**config.mk**
```make
export PLATFORM = asap7
export DESIGN_NAME = sqrt_feed
export DESIGN_NICKNAME = d
export VERILOG_FILES = /design/src/rtl/dvp_pkg.sv /design/src/rtl/sync_fifo_fwft.sv /design/src/rtl/sqrt_feed.sv
export SDC_FILE = /design/constraint.sdc
export NUM_CORES = 1
export LEC_CHECK = 0
export BUFFER_PORTS_ARGS = -buffer_cell BUFx4_ASAP7_75t_R
export CAP_MARGIN = 25
export CORE_ASPECT_RATIO = 0.7
export CORE_UTILIZATION = 60
export CORNER = BC
export CTS_CLUSTER_DIAMETER = 15
export CTS_CLUSTER_SIZE = 20
export DETAILED_ROUTE_END_ITERATION = 6
export MAX_ROUTING_LAYER = M5
export PLACE_DENSITY = 0.87
export SKIP_LAST_GASP = 1
export SLEW_MARGIN = 40
export SYNTH_ARGS = -nofsm -noshare
export SYNTH_HDL_FRONTEND = slang
export SYNTH_SLANG_ARGS = --single-unit
```
**constraint.sdc**
```tcl
# times in ps, capacitances in fF
create_clock -name clk -period 1000 [get_ports clk]
set_input_delay 150 -clock clk [delete_from_list [all_inputs] [get_ports clk]]
set_output_delay 150 -clock clk [all_outputs]
set_load 2 [all_outputs]
```
**src/rtl/dvp_pkg.sv**
```systemverilog
// dvp_pkg
// Shared types and constants for the dvp magnitude path.
//   mag_t      : 8-bit unsigned gradient magnitude
//   user_t     : 2-bit sideband {sof, eol}
//   out_word_t : one output-FIFO entry, sideband above magnitude
//   SQ_W       : width of the squared-sum word sent to the sqrt core
//   square8()  : square of a signed 8-bit gradient as a 15-bit unsigned value
package dvp_pkg;

    localparam int SQ_W   = 16;
    localparam int MAG_W  = 8;
    localparam int USER_W = 2;

    typedef logic [MAG_W-1:0]  mag_t;
    typedef logic [USER_W-1:0] user_t;

    typedef struct packed {
        user_t user;
        mag_t  mag;
    } out_word_t;

    localparam int OUT_W = $bits(out_word_t);

    // Squaring through the absolute value keeps the multiply unsigned.
    // For -128 the 8-bit negation wraps back to 8'h80, which read as
    // unsigned is exactly 128, so no special case is needed.
    function automatic logic [14:0] square8(input logic signed [7:0] v);
        logic [7:0] a;
        a = v[7] ? 8'(-v) : 8'(v);
        return 15'(a) * 15'(a);
    endfunction

endpackage

```
**src/rtl/sync_fifo_fwft.sv**
```systemverilog
// sync_fifo_fwft
// Single-clock first-word-fall-through FIFO. The head entry is visible on
// rd_data whenever the FIFO is non-empty; rd_en pops it.
// Ports:
//   clk, rst_n      : clock, asynchronous active-low reset
//   wr_en, wr_data  : push request and data (ignored when full unless a pop
//                     happens in the same cycle)
//   rd_en           : pop request (ignored when empty)
//   rd_data         : head entry, forced to zero while empty
//   full, empty     : status from pointer comparison
module sync_fifo_fwft #(
    parameter int WIDTH = 8,
    parameter int DEPTH = 16
) (
    input  logic             clk,
    input  logic             rst_n,
    input  logic             wr_en,
    input  logic [WIDTH-1:0] wr_data,
    input  logic             rd_en,
    output logic [WIDTH-1:0] rd_data,
    output logic             full,
    output logic             empty
);

    localparam int AW = $clog2(DEPTH);

    // Pointers carry one extra wrap bit so full and empty can be told apart
    // when the index bits match.
    logic [AW:0]      wr_ptr;
    logic [AW:0]      rd_ptr;
    logic [WIDTH-1:0] mem [DEPTH];
    logic             do_wr;
    logic             do_rd;

    assign empty = (wr_ptr == rd_ptr);
    assign full  = (wr_ptr[AW] != rd_ptr[AW]) &&
                   (wr_ptr[AW-1:0] == rd_ptr[AW-1:0]);

    // A pop in the same cycle frees the slot, so a full FIFO still takes
    // a push when it is also being read.
    assign do_rd = rd_en && !empty;
    assign do_wr = wr_en && (!full || do_rd);

    // Zero while empty so the downstream outputs sit at zero after reset.
    assign rd_data = empty ? '0 : mem[rd_ptr[AW-1:0]];

    always_ff @(posedge clk) begin
        if (do_wr) begin
            mem[wr_ptr[AW-1:0]] <= wr_data;
        end
    end

    always_ff @(posedge clk or negedge rst_n) begin
        if (!rst_n) begin
            wr_ptr <= '0;
            rd_ptr <= '0;
        end else begin
            if (do_wr) begin
                wr_ptr <= wr_ptr + 1'b1;
            end
            if (do_rd) begin
                rd_ptr <= rd_ptr + 1'b1;
            end
        end
    end

endmodule

```
**src/rtl/sqrt_feed.sv**
```systemverilog
// sqrt_feed
// Front and back end around the sqrt CORDIC core in the magnitude path.
// Incoming signed gradient pairs are squared and summed in two registered
// stages and handed to the core. Each core result is re-paired with the
// sideband of its input and queued on a backpressurable output stream.
// The core cannot stall, so a credit counter limits how many items may be
// anywhere between input accept and output pop.
// Ports:
//   clk, rst_n                 : clock (shared with the core), async active-low reset
//   s_gx, s_gy, s_user         : signed gradient pair and {sof, eol} sideband
//   s_valid, s_ready           : input handshake
//   cart_tdata, cart_tvalid    : gx^2 + gy^2 to the core cartesian input
//   sqrt_tdata, sqrt_tvalid    : core result, magnitude in [7:0]
//   m_mag, m_user              : output magnitude and its sideband
//   m_valid, m_ready           : output handshake
//   err                        : sticky protocol error
module sqrt_feed
    import dvp_pkg::*;
#(
    parameter int DEPTH = 16
) (
    input  logic              clk,
    input  logic              rst_n,
    input  logic signed [7:0] s_gx,
    input  logic signed [7:0] s_gy,
    input  user_t             s_user,
    input  logic              s_valid,
    output logic              s_ready,
    output logic [SQ_W-1:0]   cart_tdata,
    output logic              cart_tvalid,
    input  logic [SQ_W-1:0]   sqrt_tdata,
    input  logic              sqrt_tvalid,
    output mag_t              m_mag,
    output user_t             m_user,
    output logic              m_valid,
    input  logic              m_ready,
    output logic              err
);

    localparam int            CW         = $clog2(DEPTH) + 1;
    localparam logic [CW-1:0] CREDIT_MAX = CW'(DEPTH);

    logic            accept;
    logic            out_pop;
    logic [14:0]     sq_x;
    logic [14:0]     sq_y;
    logic            st1_valid;
    logic [CW-1:0]   credit;

    user_t           sb_user;
    logic            sb_full;
    logic            sb_empty;

    out_word_t       out_wdata;
    out_word_t       out_rdata;
    logic            out_push;
    logic            out_full;
    logic            out_empty;

    // Only the low byte of the core output carries the magnitude.
    logic            unused_sqrt_hi;
    assign unused_sqrt_hi = ^sqrt_tdata[SQ_W-1:8];

    // s_ready depends only on the credit register, never on s_valid, so the
    // upstream can never form a combinational loop through this block.
    assign s_ready = (credit != CREDIT_MAX);
    assign accept  = s_valid && s_ready;
    assign out_pop = m_valid && m_ready;

    // Stage 1: square both components. Each square fits in 15 bits since
    // the largest is (-128)^2 = 16384.
    always_ff @(posedge clk or negedge rst_n) begin
        if (!rst_n) begin
            sq_x      <= '0;
            sq_y      <= '0;
            st1_valid <= 1'b0;
        end else begin
            st1_valid <= accept;
            if (accept) begin
                sq_x <= square8(s_gx);
                sq_y <= square8(s_gy);
            end
        end
    end

    // Stage 2: 16-bit sum to the core. The largest sum is 32768, so the
    // extra bit alone is enough and nothing saturates. The data is held
    // between valid beats.
    always_ff @(posedge clk or negedge rst_n) begin
        if (!rst_n) begin
            cart_tdata  <= '0;
            cart_tvalid <= 1'b0;
        end else begin
            cart_tvalid <= st1_valid;
            if (st1_valid) begin
                cart_tdata <= {1'b0, sq_x} + {1'b0, sq_y};
            end
        end
    end

    // Sideband rides alongside the core in its own FIFO: pushed on accept,
    // popped as each result comes back. Core order equals input order.
    sync_fifo_fwft #(
        .WIDTH (USER_W),
        .DEPTH (DEPTH)
    ) u_sideband_fifo (
        .clk     (clk),
        .rst_n   (rst_n),
        .wr_en   (accept),
        .wr_data (s_user),
        .rd_en   (sqrt_tvalid),
        .rd_data (sb_user),
        .full    (sb_full),
        .empty   (sb_empty)
    );

    // A result with no matching sideband is discarded rather than queued
    // with a made-up sideband.
    assign out_push       = sqrt_tvalid && !sb_empty;
    assign out_wdata.user = sb_user;
    assign out_wdata.mag  = sqrt_tdata[7:0];

    sync_fifo_fwft #(
        .WIDTH (OUT_W),
        .DEPTH (DEPTH)
    ) u_output_fifo (
        .clk     (clk),
        .rst_n   (rst_n),
        .wr_en   (out_push),
        .wr_data (out_wdata),
        .rd_en   (m_ready),
        .rd_data (out_rdata),
        .full    (out_full),
        .empty   (out_empty)
    );

    assign m_valid = !out_empty;
    assign m_mag   = out_rdata.mag;
    assign m_user  = out_rdata.user;

    // Credit counts every item between accept and output pop, which covers
    // the two pipeline stages, the core and both FIFOs. Accept and pop in
    // the same cycle cancel out.
    always_ff @(posedge clk or negedge rst_n) begin
        if (!rst_n) begin
            credit <= '0;
        end else begin
            case ({accept, out_pop})
                2'b10:   credit <= credit + 1'b1;
                2'b01:   credit <= credit - 1'b1;
                default: credit <= credit;
            endcase
        end
    end

    // Sticky error: an orphan core result, or a push into a full output
    // FIFO that no simultaneous pop makes room for.
    always_ff @(posedge clk or negedge rst_n) begin
        if (!rst_n) begin
            err <= 1'b0;
        end else if ((sqrt_tvalid && sb_empty) ||
                     (out_push && out_full && !out_pop)) begin
            err <= 1'b1;
        end
    end

    // The credit limit keeps the sideband FIFO from ever being pushed while
    // full, and keeps the counter from going below zero.
    a_sideband_no_overflow : assert property (
        @(posedge clk) disable iff (!rst_n) !(accept && sb_full));

    a_credit_no_underflow : assert property (
        @(posedge clk) disable iff (!rst_n) !(out_pop && (credit == '0)));

endmodule

```
Yosys cells after proc, flatten, opt, wreduce, memory -nomap -nowiden
Memories as Yosys holds them, arrays and structs flattened.
Cells that the tools add are included.
{"block": "word_totals", "register_bits": 74, "latchBits": 0, "mem_bits_rw": 192, "romBits": 0, "inputBits": 39, "output_inout_bits": 30, "word_cells": 61, "memories": 2}
{"name": "u_output_fifo.mem", "depth": 16, "word_bits": 10, "rd": 1, "rd_ports_with_merged_regs": 0, "wr": 1, "line": "sync_fifo_fwft.sv:31", "source": "logic [WIDTH-1:0] mem [DEPTH];"}
{"name": "u_sideband_fifo.mem", "depth": 16, "word_bits": 2, "rd": 1, "rd_ports_with_merged_regs": 0, "wr": 1, "line": "sync_fifo_fwft.sv:31"}
{"block": "op_classes", "addsub": 9, "multipliers": 2, "div_mod_pow": 0, "magnitude_cmp": 0, "eq_ne": 9, "shifts": 0, "n_mux": 9, "bitwise_logic": 0, "reduce_logical": 19}
{"cell": "$mul 8x8->15", "n": 2}
{"cell": "$add 5x1->5 const B", "n": 5}
{"cell": "$add 15x15->16", "n": 1}
{"cell": "$mux 8", "n": 2}
{"cell": "$neg 8->8", "n": 2}
{"cell": "$eq 5x5->1", "n": 2}
{"cell": "$logic_and 1x1->1", "n": 10}
{"cell": "$mux 10", "n": 1}
{"cell": "$pmux 5 s2", "n": 1}
{"cell": "$eq 4x4->1", "n": 2}
{"cell": "$logic_not 1->1", "n": 5}
{"cell": "$ne 5x5->1 const B", "n": 1}
{"cell": "$sub 5x1->5 const B", "n": 1}
{"cell": "$mux 1", "n": 4}
{"cell": "$logic_or 1x1->1", "n": 3}
{"cell": "$eq 2x1->1 const B", "n": 1}
{"cell": "$eq 2x2->1 const B", "n": 1}
{"cell": "$mux 2", "n": 1}
{"cell": "$ne 1x1->1", "n": 2}
{"cell": "$reduce_bool 2->1", "n": 1}

Depth between registers and ports, before layout
Gate-level depths: netlist of run 1.
{"block": "logic_depth", "ltp_word": 7, "mapped_depth": 19, "depth_no_buf": 18}

Cells and area by module
A second synthesis of run 1 with hierarchy kept.
{"block": "unflattened", "cells_unflattened": 1782, "hier_area_um2": 229.066}
{"mod": "sync_fifo_fwft at u_output_fifo", "instances": 1, "cells_each": 945, "area_per_inst_um2": 120.125, "seq_area_each_um2": 50.447}
{"mod": "sqrt_feed", "instances": 1, "cells_each": 575, "area_per_inst_um2": 74.854, "seq_area_each_um2": 19.712}
{"mod": "sync_fifo_fwft at u_sideband_fifo", "instances": 1, "cells_each": 262, "area_per_inst_um2": 34.088, "seq_area_each_um2": 13.122}

Worst setup path after synthesis of run 1
Ideal clock, no wire load.
{"block": "synth_path", "path_kind": "input -> register", "from": "input s_gy[4]", "to": "register sq_y[10]", "setup_ps": 14.7, "arrival_time_ps": 607.4, "required_ps": 985.3, "path_slack_ps": 377.8, "path_stages": 17, "n_path_buf": 1, "path_cell_list": "BUFx3 -> OR5x2 -> OA211x2 -> OR3x1 -> AND2x2 -> XNOR2x2 -> XNOR2x2 -> FAx1 -> INVx1 -> FAx1 -> OR2x2 -> MAJx2 -> OA31x2 -> FAx1 -> XNOR2x2 -> XNOR2x2 -> AO21x1"}
{"block": "synth_between", "elab_chain_len": 3}
{"element": "start, declared", "line": "sqrt_feed.sv:25", "source": "input logic signed [7:0] s_gy,"}
{"element": "$neg 8->8", "line": "dvp_pkg.sv:29", "source": "a = v[7] ? 8'(-v) : 8'(v);"}
{"element": "$mux 8 (*)", "line": "dvp_pkg.sv:29"}
{"element": "$mul 8x8->15 (*)", "line": "dvp_pkg.sv:30", "source": "return 15'(a) * 15'(a);"}
{"element": "end signal, assigned", "line": "sqrt_feed.sv:81", "source": "sq_y <= square8(s_gy);"}
{"element": "end, declared", "line": "sqrt_feed.sv:46", "source": "logic [14:0] sq_y;"}
Every way passes the cells marked *; elsewhere a longest branch is shown, timed or not.
A chain may end at the register's enable or synchronous reset.

Worst setup path in the final report of run 1
{"block": "layout_path", "from": "input s_gy[0]", "to": "register sq_y[10]"}
Same word-level chain as after synthesis.

==> impl_results.md, run 1 <==
- Outcome: finished, final reports clean
- Antenna viol nets, final: 0
- CTS Sinks: 264
- First-pass GRT wire length: 6.824 mm
- Fraction of layout cells with a size suffix above 1: 0.3277
- Routed length on M2: 1.667 mm
- Filler instances: 1814
- CTS buffer count: 17
- Critical path launch point type: primary input
- Synth Area per Inst: 0.1281 um2
- Largest net degree at the start of global routing: 119
- Synth unique cells: 47
- Initial DRC count: 401
- PwrDens: 10830 nW/um2
- GRT overflow: 0
- Ant diodes: 0
- Flops & latches, synth: 264
- Critical path capture point type: flip-flop
- Worst-path clk slew: 14 ps
- Slew Viols, Final: 0
- Slew @ Worst Pin: 205.7 ps
- DRC Markers: 0
- Chip width: 25.26 um
- CP max stage delay: 89 ps
- Final setup violation count: 0
- Total setup buffers inserted after CTS: 0
- Peak supply drop: 0.004650 V
- Port buffer count: 60
- CP required: 1049 ps
- Final min period: 605.9 ps
- Fmax: 1650 MHz
- Vias in the first global route: 13580
- DR pass1 iterations: 4
- Total GRT Usage: 0.1427
- Post_cts resized: 0
- Slew HR: 0.3573
- Routed wl M3: 1.978 mm
- Cells taking the most area after synthesis: DFFHQNx1 (25%), DFFASRHQNx1 (12%), NAND2x1 (8.4%)
- Sequential Area: 83.28 um2
- Multi-input gate area: 127.1 um2
- Sum Neg Setup Slack: 0 ps
- Critical path's most frequent cell: XNOR2x2
- Leakage power: 143.2 nW
- Period utilization: 0.6059
- Vias post-DR: 15560
- Fin Hold WS: 37.57 ps
- Nets: 1881
- Critical path class: primary input to flip-flop
- Die Span Y: 18.28 um
- Wire length on M4: 511 um
- Hold_buf cts: 0
- P&R area growth vs syn: 4.735%
- Final Hold Viols: 0
- Initial core utilization: 0.6041
- Crit-path slowest cell: FAx1
- Clk Tree Root Cell: BUFx8
- CTS tree: done
- Crit path DAT: 655 ps
- H-tree levels: 1
- Main synth FF type: DFFHQNx1
- DR vias/cell: 8.024
- Dpl hpwl: 2.866 mm
- Synth Instances: 1774
- Async S/R FF share, synth: 0.2727
- Core Rows: 60
- Critical-path maximum fanout: 21
- Sequential share of the synthesized area: 0.3665
- Clk_skew: 8.273 ps
- Share of the synthesized area in the top cell type: 0.2464
- Later-pin clock latency in the skew report: 67 ps
- Highest routed layer: M5
- RSZ-0062 raised after global routing: false
- CP Cell Sequence: BUFx4, OR5x2, OA211x2, OR3x1, AND2x2, XNOR2x2, XNOR2x2, FAx1, INVx1, FAx1, OR2x2, MAJx2, OA31x2, FAx1, XNOR2x2, XNOR2x2, AO21x1
- Die area: 461.8 um2
- # IOs: 69
- Synth area leader: DFFHQNx1
- Total wire length: 4.247 mm
- Core Area: 376.2 um2
- Post-Synthesis Cell Area: 227.2 um2
- Yosys warning count: 1
- Final RePlAce weighted congestion: 0.6690
- Number of max-cap violations: 0
- Avg WL per Cell: 2.190 um
- HP Class: flip-flop to flip-flop
- Longest Clk Path Bufs: 3
[flip-flops by register name, indices dropped and copies added, names as in the netlist]
signal	count
u_sideband_fifo.mem	32
u_sideband_fifo.wr_ptr	5
cart_tdata	16
u_sideband_fifo.rd_ptr	5
u_output_fifo.mem	160
credit	5
st1_valid	1
err	1
sq_y	14
sq_x	14
u_output_fifo.wr_ptr	5
u_output_fifo.rd_ptr	5
cart_tvalid	1
[per-stage QoR]
step           total power, mW  cell area (um2)  setup slack [ps]  cells    util
6_report                 2.578            238.0             394.1   1939  0.6327
5_1_grt                  2.652            238.0             387.0   1939  0.6327
4_1_cts                  2.569            237.7             398.1   1938  0.6318
3_5_place_dp             2.282            232.0             333.6   1914  0.6167
3_3_place_gp             2.259            231.5             340.9   1911  0.6155
2_1_floorplan            2.123            230.3             377.8   1845       -
[logic make-up after synthesis]
| family | Yosys count | synth area share |
|---|---|---|
| other | 2 | 0.0003850 |
| buffers and inverters | 302 | 0.07385 |
| xor gates and xnor gates | 99 | 0.06994 |
| DFF | 264 | 0.3665 |
| AOI/OAI and AO/OA | 542 | 0.2488 |
| adders and majority gates | 49 | 0.03728 |
| and+or+nand+nor | 516 | 0.2032 |
[area by class of cell]
type,instances,area share
multi-input cells,1206,0.5340
flip-flops and latches,264,0.3499
inverters,186,0.03425
repair buffers,66,0.02990
clock buffers,23,0.02291
well taps,120,0.01470
tie cells,73,0.01342
clock inverters,1,0.0009190
[Yosys cell counts (3+ instances only)]
| cell type | count |
|---|---|
| OAI21x1 | 12 |
| AO32x1 | 4 |
| XNOR2x2 | 75 |
| OR3x1 | 36 |
| INVx1 | 186 |
| OR4x1 | 10 |
| AO21x1 | 201 |
| BUFx3 | 3 |
| AND4x1 | 14 |
| OR2x2 | 25 |
| NOR2x1 | 86 |
| AND3x1 | 58 |
| AOI22x1 | 3 |
| NAND2x1 | 217 |
| OA31x2 | 8 |
| AOI21x1 | 8 |
| OA221x2 | 3 |
| AND5x1 | 3 |
| AO221x1 | 3 |
| FAx1 | 28 |
| XOR2x2 | 23 |
| DFFASRHQNx1 | 72 |
| OA211x2 | 103 |
| DFFHQNx1 | 192 |
| OA21x2 | 185 |
| MAJx2 | 21 |
| OR5x1 | 8 |
| AND2x2 | 52 |
| BUFx2 | 111 |
[placed cells by master (no fill, tap or decap), types with 60 or more instances in the layout]
master | netlist | routed
XNOR2x2 | 75 | 75
OA211x2 | 103 | 103
AO21x1 | 201 | 201
OA21x2 | 185 | 185
INVx1 | 186 | 185
NAND2x1 | 217 | 217
NOR2x1 | 86 | 86
DFFASRHQNx1 | 72 | 72
BUFx4 | 0 | 60
DFFHQNx1 | 192 | 192
TIEHIx1 | 1 | 72
[layer usage]
metal	global-route usage	vias to the layer above
M1	-	5866
M5	0.01550	0
M2	0.2889	8578
M4	0.02295	82
M6	-	0
M7	-	-
M3	0.2086	1033
[worst max-delay path, delay by kind of cell]
family          cells  cell delay, ps
compound gates      3              70
simple gates        4             140
buf+inv             2              41
fa+ha+maj           4             146
xor+xnor            4             104
[worst paths after layout]
| check | start | endpoint | slack (ps) | cells after the start |
|---|---|---|---|---|
| worst min-delay path | err$_DFFE_PN0P_ | err$_DFFE_PN0P_ | 38 | 1 |
| worst max register to register | credit[2]$_DFFE_PN0P_ | u_sideband_fifo.wr_ptr[4]$_DFFE_PN0P_ | 547 | 9 |
| max in group asynchronous | rst_n | u_output_fifo.wr_ptr[1]$_DFFE_PN0P_ | 845 | 2 |
| worst max-delay path | s_gy[0] | sq_y[10]$_DFFE_PN0P_ | 394 | 17 |
| min in group asynchronous | rst_n | cart_tdata[14]$_DFFE_PN0P_ | 93 | 1 |
| worst min register to register | err$_DFFE_PN0P_ | err$_DFFE_PN0P_ | 38 | 1 |
[power by group]
group	total (mW)	internal [mW]	switching, mW
clock	0.292	0.151	0.141
combinational	1.39	0.777	0.612
sequential	0.897	0.740	0.157
Power figures use the tool's default switching activity.
==> inputs of run 2 (changes only) <==
- ABC_AREA: default -> 1
- CORE_UTILIZATION: 60 -> 56
- PLACE_DENSITY: 0.87 -> 0.85
- clock period: 1000 -> 535 ps (I/O delays scaled with it)
==> impl_results.md, run 2 <==
- Max FFs per register: 160 (unchanged)
- Flops & latches, synth: 264 (unchanged)
- CP required: 455 ps (was 1049 ps)
- Initial core utilization: 0.5676 (was 0.6041)
- Slew Viols, Final: 0 (unchanged)
- CP Cell Sequence: NOR2x1, INVx1, OA211x2, AO21x1, AO21x1, AOI21x1, BUFx4 (was BUFx4, OR5x2, OA211x2, OR3x1, AND2x2, XNOR2x2, XNOR2x2, FAx1, INVx1, FAx1, OR2x2, MAJx2, OA31x2, FAx1, XNOR2x2, XNOR2x2, AO21x1)
- Dpl hpwl: 2.887 mm (was 2.866 mm)
- Cells taking the most area after synthesis: DFFHQNx1 (26%), DFFASRHQNx1 (13%), AO21x1 (10%) (was DFFHQNx1 (25%), DFFASRHQNx1 (12%), NAND2x1 (8.4%))
- Total wire length: 4.148 mm (was 4.247 mm)
- Port buffer count: 60 (unchanged)
- Chip width: 25.39 um (was 25.26 um)
- Nets: 1811 (was 1881)
- Post_cts resized: 0 (unchanged)
- CTS Sinks: 264 (unchanged)
- RSZ-0062 raised after global routing: false (unchanged)
- Antenna viol nets, final: 0 (unchanged)
- Worst r2r path cells: 13 (was 9)
- Slew @ Worst Pin: 158.3 ps (was 205.7 ps)
- Routed wl M3: 1.885 mm (was 1.978 mm)
- DR vias/cell: 7.707 (was 8.024)
- Seq pwr share: 0.359 (was 0.348)
- Final RePlAce weighted congestion: 0.6285 (was 0.6690)
- Total Power: 4.561 mW (was 2.578 mW)
- Share of the synthesized area in the top cell type: 0.2610 (was 0.2464)
- P&R area growth vs syn: 6.701% (was 4.735%)
- Later-pin clock latency in the skew report: 68 ps (was 67 ps)
- Fmax: 2080 MHz
- Hold_buf cts: 0 (unchanged)
- Core Rows: 60 (unchanged)
- Avg WL per Cell: 2.217 um (was 2.190 um)
- Routed length on M2: 1.642 mm (was 1.667 mm)
- Core Area: 377.9 um2 (was 376.2 um2)
- Leakage power: 129.5 nW (was 143.2 nW)
- Crit-path leading delay family: buffers and inverters (was adder cells)
- Post-Synthesis Cell Area: 214.5 um2 (was 227.2 um2)
- Longest Clk Path Bufs: 3 (unchanged)
- Initial DRC count: 383 (was 401)
- Outcome: finished, final reports clean (unchanged)
- Filler instances: 1854 (was 1814)
- Worst reg2reg endpoint: credit[3]$_DFFE_PN0P_ (was u_sideband_fifo.wr_ptr[4]$_DFFE_PN0P_)
- WP buf/inv: 2 (unchanged)
- Final setup margin: 54.19 ps (was 394.1 ps)
- GRT overflow: 0 (unchanged)
- Pint: 2.875 mW (was 1.668 mW)
- Crit path DAT: 401 ps (was 655 ps)
- HP Class: primary input to asynchronous set/reset pin (was flip-flop to flip-flop)
- Place WS: -2.029 ps (was 333.6 ps)
- Period utilization: 0.8987
- Vias in the first global route: 12910 (was 13580)
- PwrDens: 19930 nW/um2 (was 10830 nW/um2)
- P_sw: 1.687 mW (was 0.9099 mW)
- Total GRT Usage: 0.1389 (was 0.1427)
- Final min period: 480.8 ps
- Logic pwr share: 0.519 (was 0.539)
- Clock power share: 0.122 (was 0.113)
- Crit-path slowest cell: INVx1 (was FAx1)
- Synth cell count leaders: AO21x1 (255), INVx1 (200), DFFHQNx1 (192) (was NAND2x1 (217), AO21x1 (201), DFFHQNx1 (192))
- Most common cell after layout, fill and taps aside: AO21x1 (was NAND2x1)
- Largest net degree at the start of global routing: 73 (was 119)
- Final Hold Viols: 0 (unchanged)
- Most frequent cells in the layout: AO21x1 (255), INVx1 (199), DFFHQNx1 (192) (was NAND2x1 (217), AO21x1 (201), DFFHQNx1 (192))
- Die Span Y: 18.38 um (was 18.28 um)
- CP max stage delay: 82 ps (was 89 ps)
- Top-count cell post-synth: AO21x1 (was NAND2x1)
- Ant diodes: 0 (unchanged)
- Sum Neg Setup Slack: 0 ps (unchanged)
- First-pass GRT wire length: 6.573 mm (was 6.824 mm)
- Clk_skew: 7.505 ps (was 8.273 ps)
- Total setup buffers inserted after CTS: 0 (unchanged)
- Reg-to-reg slack, setup: 130 ps (was 547 ps)
- Main synth FF type: DFFHQNx1 (unchanged)
- Wire length on M4: 532 um (was 511 um)
- Number of max-cap violations: 0 (unchanged)
- Critical path launch point type: flip-flop (was primary input)
- Highest routed layer: M5 (unchanged)
- Sequential Area: 83.28 um2 (unchanged)
- Critical path's most frequent cell: AO21x1 (was XNOR2x2)
- Sw Ratio: 0.3698 (was 0.3530)
- Critical path class: flip-flop to output port (was primary input to flip-flop)
- # IOs: 69 (unchanged)
- Clk Tree Root Cell: BUFx8 (unchanged)
- Synth unique cells: 42 (was 47)
- Critical path capture point type: output port (was flip-flop)
- H-tree levels: 1 (unchanged)
- Vias post-DR: 14420 (was 15560)
- Sequential share of the synthesized area: 0.3882 (was 0.3665)
- Synth area leader: DFFHQNx1 (unchanged)
- DR pass1 iterations: 4 (unchanged)
- DRC Markers: 0 (unchanged)
- Final setup violation count: 0 (unchanged)
- Slew HR: 0.5052 (was 0.3573)
- RR Startpoint: credit[3]$_DFFE_PN0P_ (was credit[2]$_DFFE_PN0P_)
- Multi-input gate area: 115.6 um2 (was 127.1 um2)
- Die area: 466.6 um2 (was 461.8 um2)
- Async S/R FF share, synth: 0.2727 (unchanged)
- Peak supply drop: 0.006045 V (was 0.004650 V)
- Fraction of layout cells with a size suffix above 1: 0.2490 (was 0.3277)
- Worst-path clk slew: 15 ps (was 14 ps)
- Critical-path maximum fanout: 25 (was 21)
- CTS tree: done (unchanged)
- Synth Area per Inst: 0.1296 um2 (was 0.1281 um2)
- Synth Instances: 1655 (was 1774)
- Yosys warning count: 1 (unchanged)
- CTS buffer count: 17 (unchanged)
run 2: cell types whose count changed in the layout (fill, tap and decap cells not counted), moves of 39 or more:
cell,previous run,this run
OA211x2,103,16
NAND2x1,217,153
XNOR2x2,75,20
NOR2x1,86,156
XOR2x2,23,62
AO21x1,201,255
run 2: worst max-delay path by stage:
| stage | start | endpoint | slack [ps] | cells past startpoint |
|---|---|---|---|---|
| 3_3_place_gp | s_gy[0] | sq_y[10]$_DFFE_PN0P_ | 3 | 22 |
| 2_1_floorplan | s_gx[0] | sq_x[11]$_DFFE_PN0P_ | 0.5 | 22 |
| 5_1_grt | u_output_fifo.rd_ptr[0]$_DFFE_PN0P_ | m_mag[6] | 43 | 7 |
| 4_1_cts | u_output_fifo.rd_ptr[0]$_DFFE_PN0P_ | m_mag[2] | 61 | 7 |
| 6_report | u_output_fifo.rd_ptr[0]$_DFFE_PN0P_ | m_mag[6] | 54 | 7 |
| 3_5_place_dp | s_gy[0] | sq_y[10]$_DFFE_PN0P_ | -2 | 22 |
run 2: final cells by class:
| type | instances | area share |
|---|---|---|
| clock buffers | 24 | 0.02414 |
| clock inverters | 2 | 0.001592 |
| inverters | 205 | 0.03988 |
| multi-input cells | 1102 | 0.5053 |
| flip-flops and latches | 264 | 0.3638 |
| well taps | 120 | 0.01529 |
| tie cells | 73 | 0.01395 |
| repair buffers | 81 | 0.03605 |
run 2: stage by stage:
stage / utilization / cell area [um2] / instances / hold slack [ps]
after floorplan: - / 217.7 / 1726 / 34.88
after CTS: 0.6048 / 228.6 / 1870 / 34.80
after global routing: 0.6057 / 228.9 / 1871 / 17.76
final: 0.6057 / 228.9 / 1871 / 18.40
after global placement: 0.5892 / 222.7 / 1844 / 35.78
after detailed placement: 0.5892 / 222.7 / 1844 / 36.25
run 2: cells by family after synthesis:
family / after synthesis / share of synthesized area
adders and majority gates: 35 / 0.03093
xor gates and xnor gates: 84 / 0.06294
AOI/OAI and AO/OA: 563 / 0.2677
buffers and inverters: 287 / 0.07225
other: 2 / 0.0004078
DFF: 264 / 0.3882
and+or+nand+nor: 420 / 0.1776
run 2: power groups by stage:
stage               logic (mW)  registers [mW]  clock network (mW)
finish                    2.37            1.64               0.558
global route              2.46            1.66               0.581
CTS                       2.36            1.64               0.560
detailed placement        2.35            1.66                   0
global placement          2.32            1.65                   0
floorplan                 2.10            1.60                   0
run 2: per-layer routing:
metal,track usage,vias to the layer above
M1,-,5467
M4,0.01956,80
M2,0.2877,7878
M3,0.2013,995
M5,0.01369,0
M7,-,-
M6,-,0
==> inputs of run 3 (changes only) <==
- ABC_AREA: 1 -> default
- CORE_UTILIZATION: 56 -> 60
- PLACE_DENSITY: 0.85 -> 0.87
- clock period: 535 -> 620 ps (I/O delays scaled with it)
==> impl_results.md, run 3 (synthesis results as in run 1) <==
- Core Rows: 60 (unchanged)
- Largest net degree at the start of global routing: 93 (was 73)
- Most frequent cells in the layout: NAND2x1 (217), AO21x1 (201), DFFHQNx1 (192) (was AO21x1 (255), INVx1 (199), DFFHQNx1 (192))
- GRT overflow: 0 (unchanged)
- Post_cts resized: 0 (unchanged)
- RSZ-0062 raised after global routing: false (unchanged)
- Slew Viols, Final: 0 (unchanged)
- CP max stage delay: 88 ps (was 82 ps)
- Longest Clk Path Bufs: 3 (unchanged)
- DR vias/cell: 7.942 (was 7.707)
- Clock power share: 0.114 (was 0.122)
- Later-pin clock latency in the skew report: 64 ps (was 68 ps)
- Total setup buffers inserted after CTS: 0 (unchanged)
- Filler instances: 1795 (was 1854)
- Routed wl M3: 2.045 mm (was 1.885 mm)
- Critical-path maximum fanout: 21 (was 25)
- Ant diodes: 0 (unchanged)
- # IOs: 69 (unchanged)
- Final RePlAce weighted congestion: 0.6413 (was 0.6285)
- Die area: 461.8 um2 (was 466.6 um2)
- P&R area growth vs syn: 4.748% (was 6.701%)
- Crit path DAT: 588 ps (was 401 ps)
- Peak supply drop: 0.007101 V (was 0.006045 V)
- Dpl hpwl: 2.902 mm (was 2.887 mm)
- Logic pwr share: 0.535 (was 0.519)
- Initial DRC count: 455 (was 383)
- Chip width: 25.26 um (was 25.39 um)
- CP Cell Sequence: BUFx4, OR5x2, OA211x2, OR3x1, AND2x2, XNOR2x2, XNOR2x2, FAx1, INVx1, FAx1, OR2x2, MAJx2, OA31x2, FAx1, XNOR2x2, XNOR2x2, AO21x1 (was NOR2x1, INVx1, OA211x2, AO21x1, AO21x1, AOI21x1, BUFx4)
- Final min period: 540.0 ps
- Critical path launch point type: primary input (was flip-flop)
- Critical path's most frequent cell: XNOR2x2 (was AO21x1)
- Port buffer count: 60 (unchanged)
- Vias post-DR: 15420 (was 14420)
- Crit-path slowest cell: FAx1 (was INVx1)
- Outcome: finished, final reports clean (unchanged)
- RR Startpoint: u_sideband_fifo.rd_ptr[0]$_DFFE_PN0P_ (was credit[3]$_DFFE_PN0P_)
- Critical path capture point type: flip-flop (was output port)
- Slew @ Worst Pin: 182.4 ps (was 158.3 ps)
- H-tree levels: 1 (unchanged)
- Total Power: 4.151 mW (was 4.561 mW)
- HP Class: primary input to asynchronous set/reset pin (unchanged)
- Nets: 1882 (was 1811)
- Final Hold Viols: 0 (unchanged)
- Most common cell after layout, fill and taps aside: NAND2x1 (was AO21x1)
- Number of max-cap violations: 0 (unchanged)
- CTS tree: done (unchanged)
- Fin Hold WS: 34.95 ps (was 18.40 ps)
- Final setup violation count: 0 (unchanged)
- DRC Markers: 0 (unchanged)
- Die Span Y: 18.28 um (was 18.38 um)
- CTS Sinks: 264 (unchanged)
- First-pass GRT wire length: 6.852 mm (was 6.573 mm)
- Final setup margin: 80.00 ps (was 54.19 ps)
- Seq pwr share: 0.351 (was 0.359)
- CTS buffer count: 17 (unchanged)
- Antenna viol nets, final: 0 (unchanged)
- Wire length on M4: 480 um (was 532 um)
- PwrDens: 17440 nW/um2 (was 19930 nW/um2)
- Clk_skew: 6.575 ps (was 7.505 ps)
- Vias in the first global route: 13700 (was 12910)
- Pint: 2.685 mW (was 2.875 mW)
- Slew HR: 0.4300 (was 0.5052)
- DR pass1 iterations: 4 (unchanged)
- Fmax: 1852 MHz
- P_sw: 1.465 mW (was 1.687 mW)
- CP required: 668 ps (was 455 ps)
- Fraction of layout cells with a size suffix above 1: 0.3278 (was 0.2490)
- Avg WL per Cell: 2.200 um (was 2.217 um)
- Place WS: 20.63 ps (was -2.029 ps)
- Clk Tree Root Cell: BUFx8 (unchanged)
- Sum Neg Setup Slack: 0 ps (unchanged)
- Highest routed layer: M5 (unchanged)
- Worst Setup SP: s_gy[0] (was u_output_fifo.rd_ptr[0]$_DFFE_PN0P_)
- Critical path class: primary input to flip-flop (was flip-flop to output port)
- Total wire length: 4.270 mm (was 4.148 mm)
- Routed length on M2: 1.669 mm (was 1.642 mm)
- Initial core utilization: 0.6041 (was 0.5676)
- Period utilization: 0.8710
- Hold_buf cts: 0 (unchanged)
- Leakage power: 143.2 nW (was 129.5 nW)
- Max FFs per register: 160 (unchanged)
- Final Core Density: 0.6328 (was 0.6057)
- Worst-path clk slew: 16 ps (was 15 ps)
- Sw Ratio: 0.3530 (was 0.3698)
- Total GRT Usage: 0.1432 (was 0.1389)
- Core Area: 376.2 um2 (was 377.9 um2)
run 3: power groups by stage:
stage	Clock [mW]	Combinational [mW]	Sequential, mW
2_1_floorplan	0	2.03	1.40
3_3_place_gp	0	2.17	1.47
3_5_place_dp	0	2.20	1.47
4_1_cts	0.476	2.21	1.46
5_1_grt	0.493	2.31	1.47
6_report	0.475	2.22	1.46
run 3: worst max-delay path, delay by kind of cell:
kind	cells	cell delay [ps]
buffers and inverters	2	41
XOR/XNOR	4	104
adder cells (fa/ha/maj)	4	146
AND/OR/NAND/NOR	4	128
AO/OA/AOI/OAI	3	71
run 3: cell type report:
| type | instances | area, um2 | area share |
|---|---|---|---|
| multi-input combinational | 1206 | 127.1 | 0.5339 |
| inverter | 186 | 8.136 | 0.03418 |
| clock inverter | 1 | 0.2187 | 0.0009188 |
| timing repair buffer | 67 | 7.086 | 0.02977 |
| tie | 73 | 3.193 | 0.01342 |
| sequential | 264 | 83.28 | 0.3499 |
| tap | 120 | 3.499 | 0.01470 |
| clock buffer | 24 | 5.526 | 0.02322 |
run 3: through the flow:
step / instance area, um2 / cells
global route: 238.0 / 1941
finish: 238.0 / 1941
global placement: 232.0 / 1915
detailed placement: 232.0 / 1915
CTS: 237.7 / 1940
floorplan: 230.3 / 1845
run 3: path summary, 6_finish.rpt:
| check | endpoint | slack (ps) | cells after the start |
|---|---|---|---|
| min | cart_tdata[12]$_DFFE_PN0P_ | 35 | 1 |
| min reg2reg | cart_tdata[1]$_DFFE_PN0P_ | 40 | 1 |
| min in group clk | cart_tdata[1]$_DFFE_PN0P_ | 40 | 1 |
| max in group asynchronous | u_sideband_fifo.rd_ptr[0]$_DFFE_PN0P_ | 521 | 2 |
| max reg2reg | u_output_fifo.mem[1][9]$_DFFE_PP_ | 226 | 8 |
| max | sq_y[10]$_DFFE_PN0P_ | 80 | 17 |
run 3: layer usage:
layer | vias to the layer above | global-route usage
M1 | 5871 | -
M2 | 8540 | 0.2911
M3 | 936 | 0.2135
M4 | 69 | 0.01811
M5 | 0 | 0.01376
M6 | 0 | -
M7 | - | -
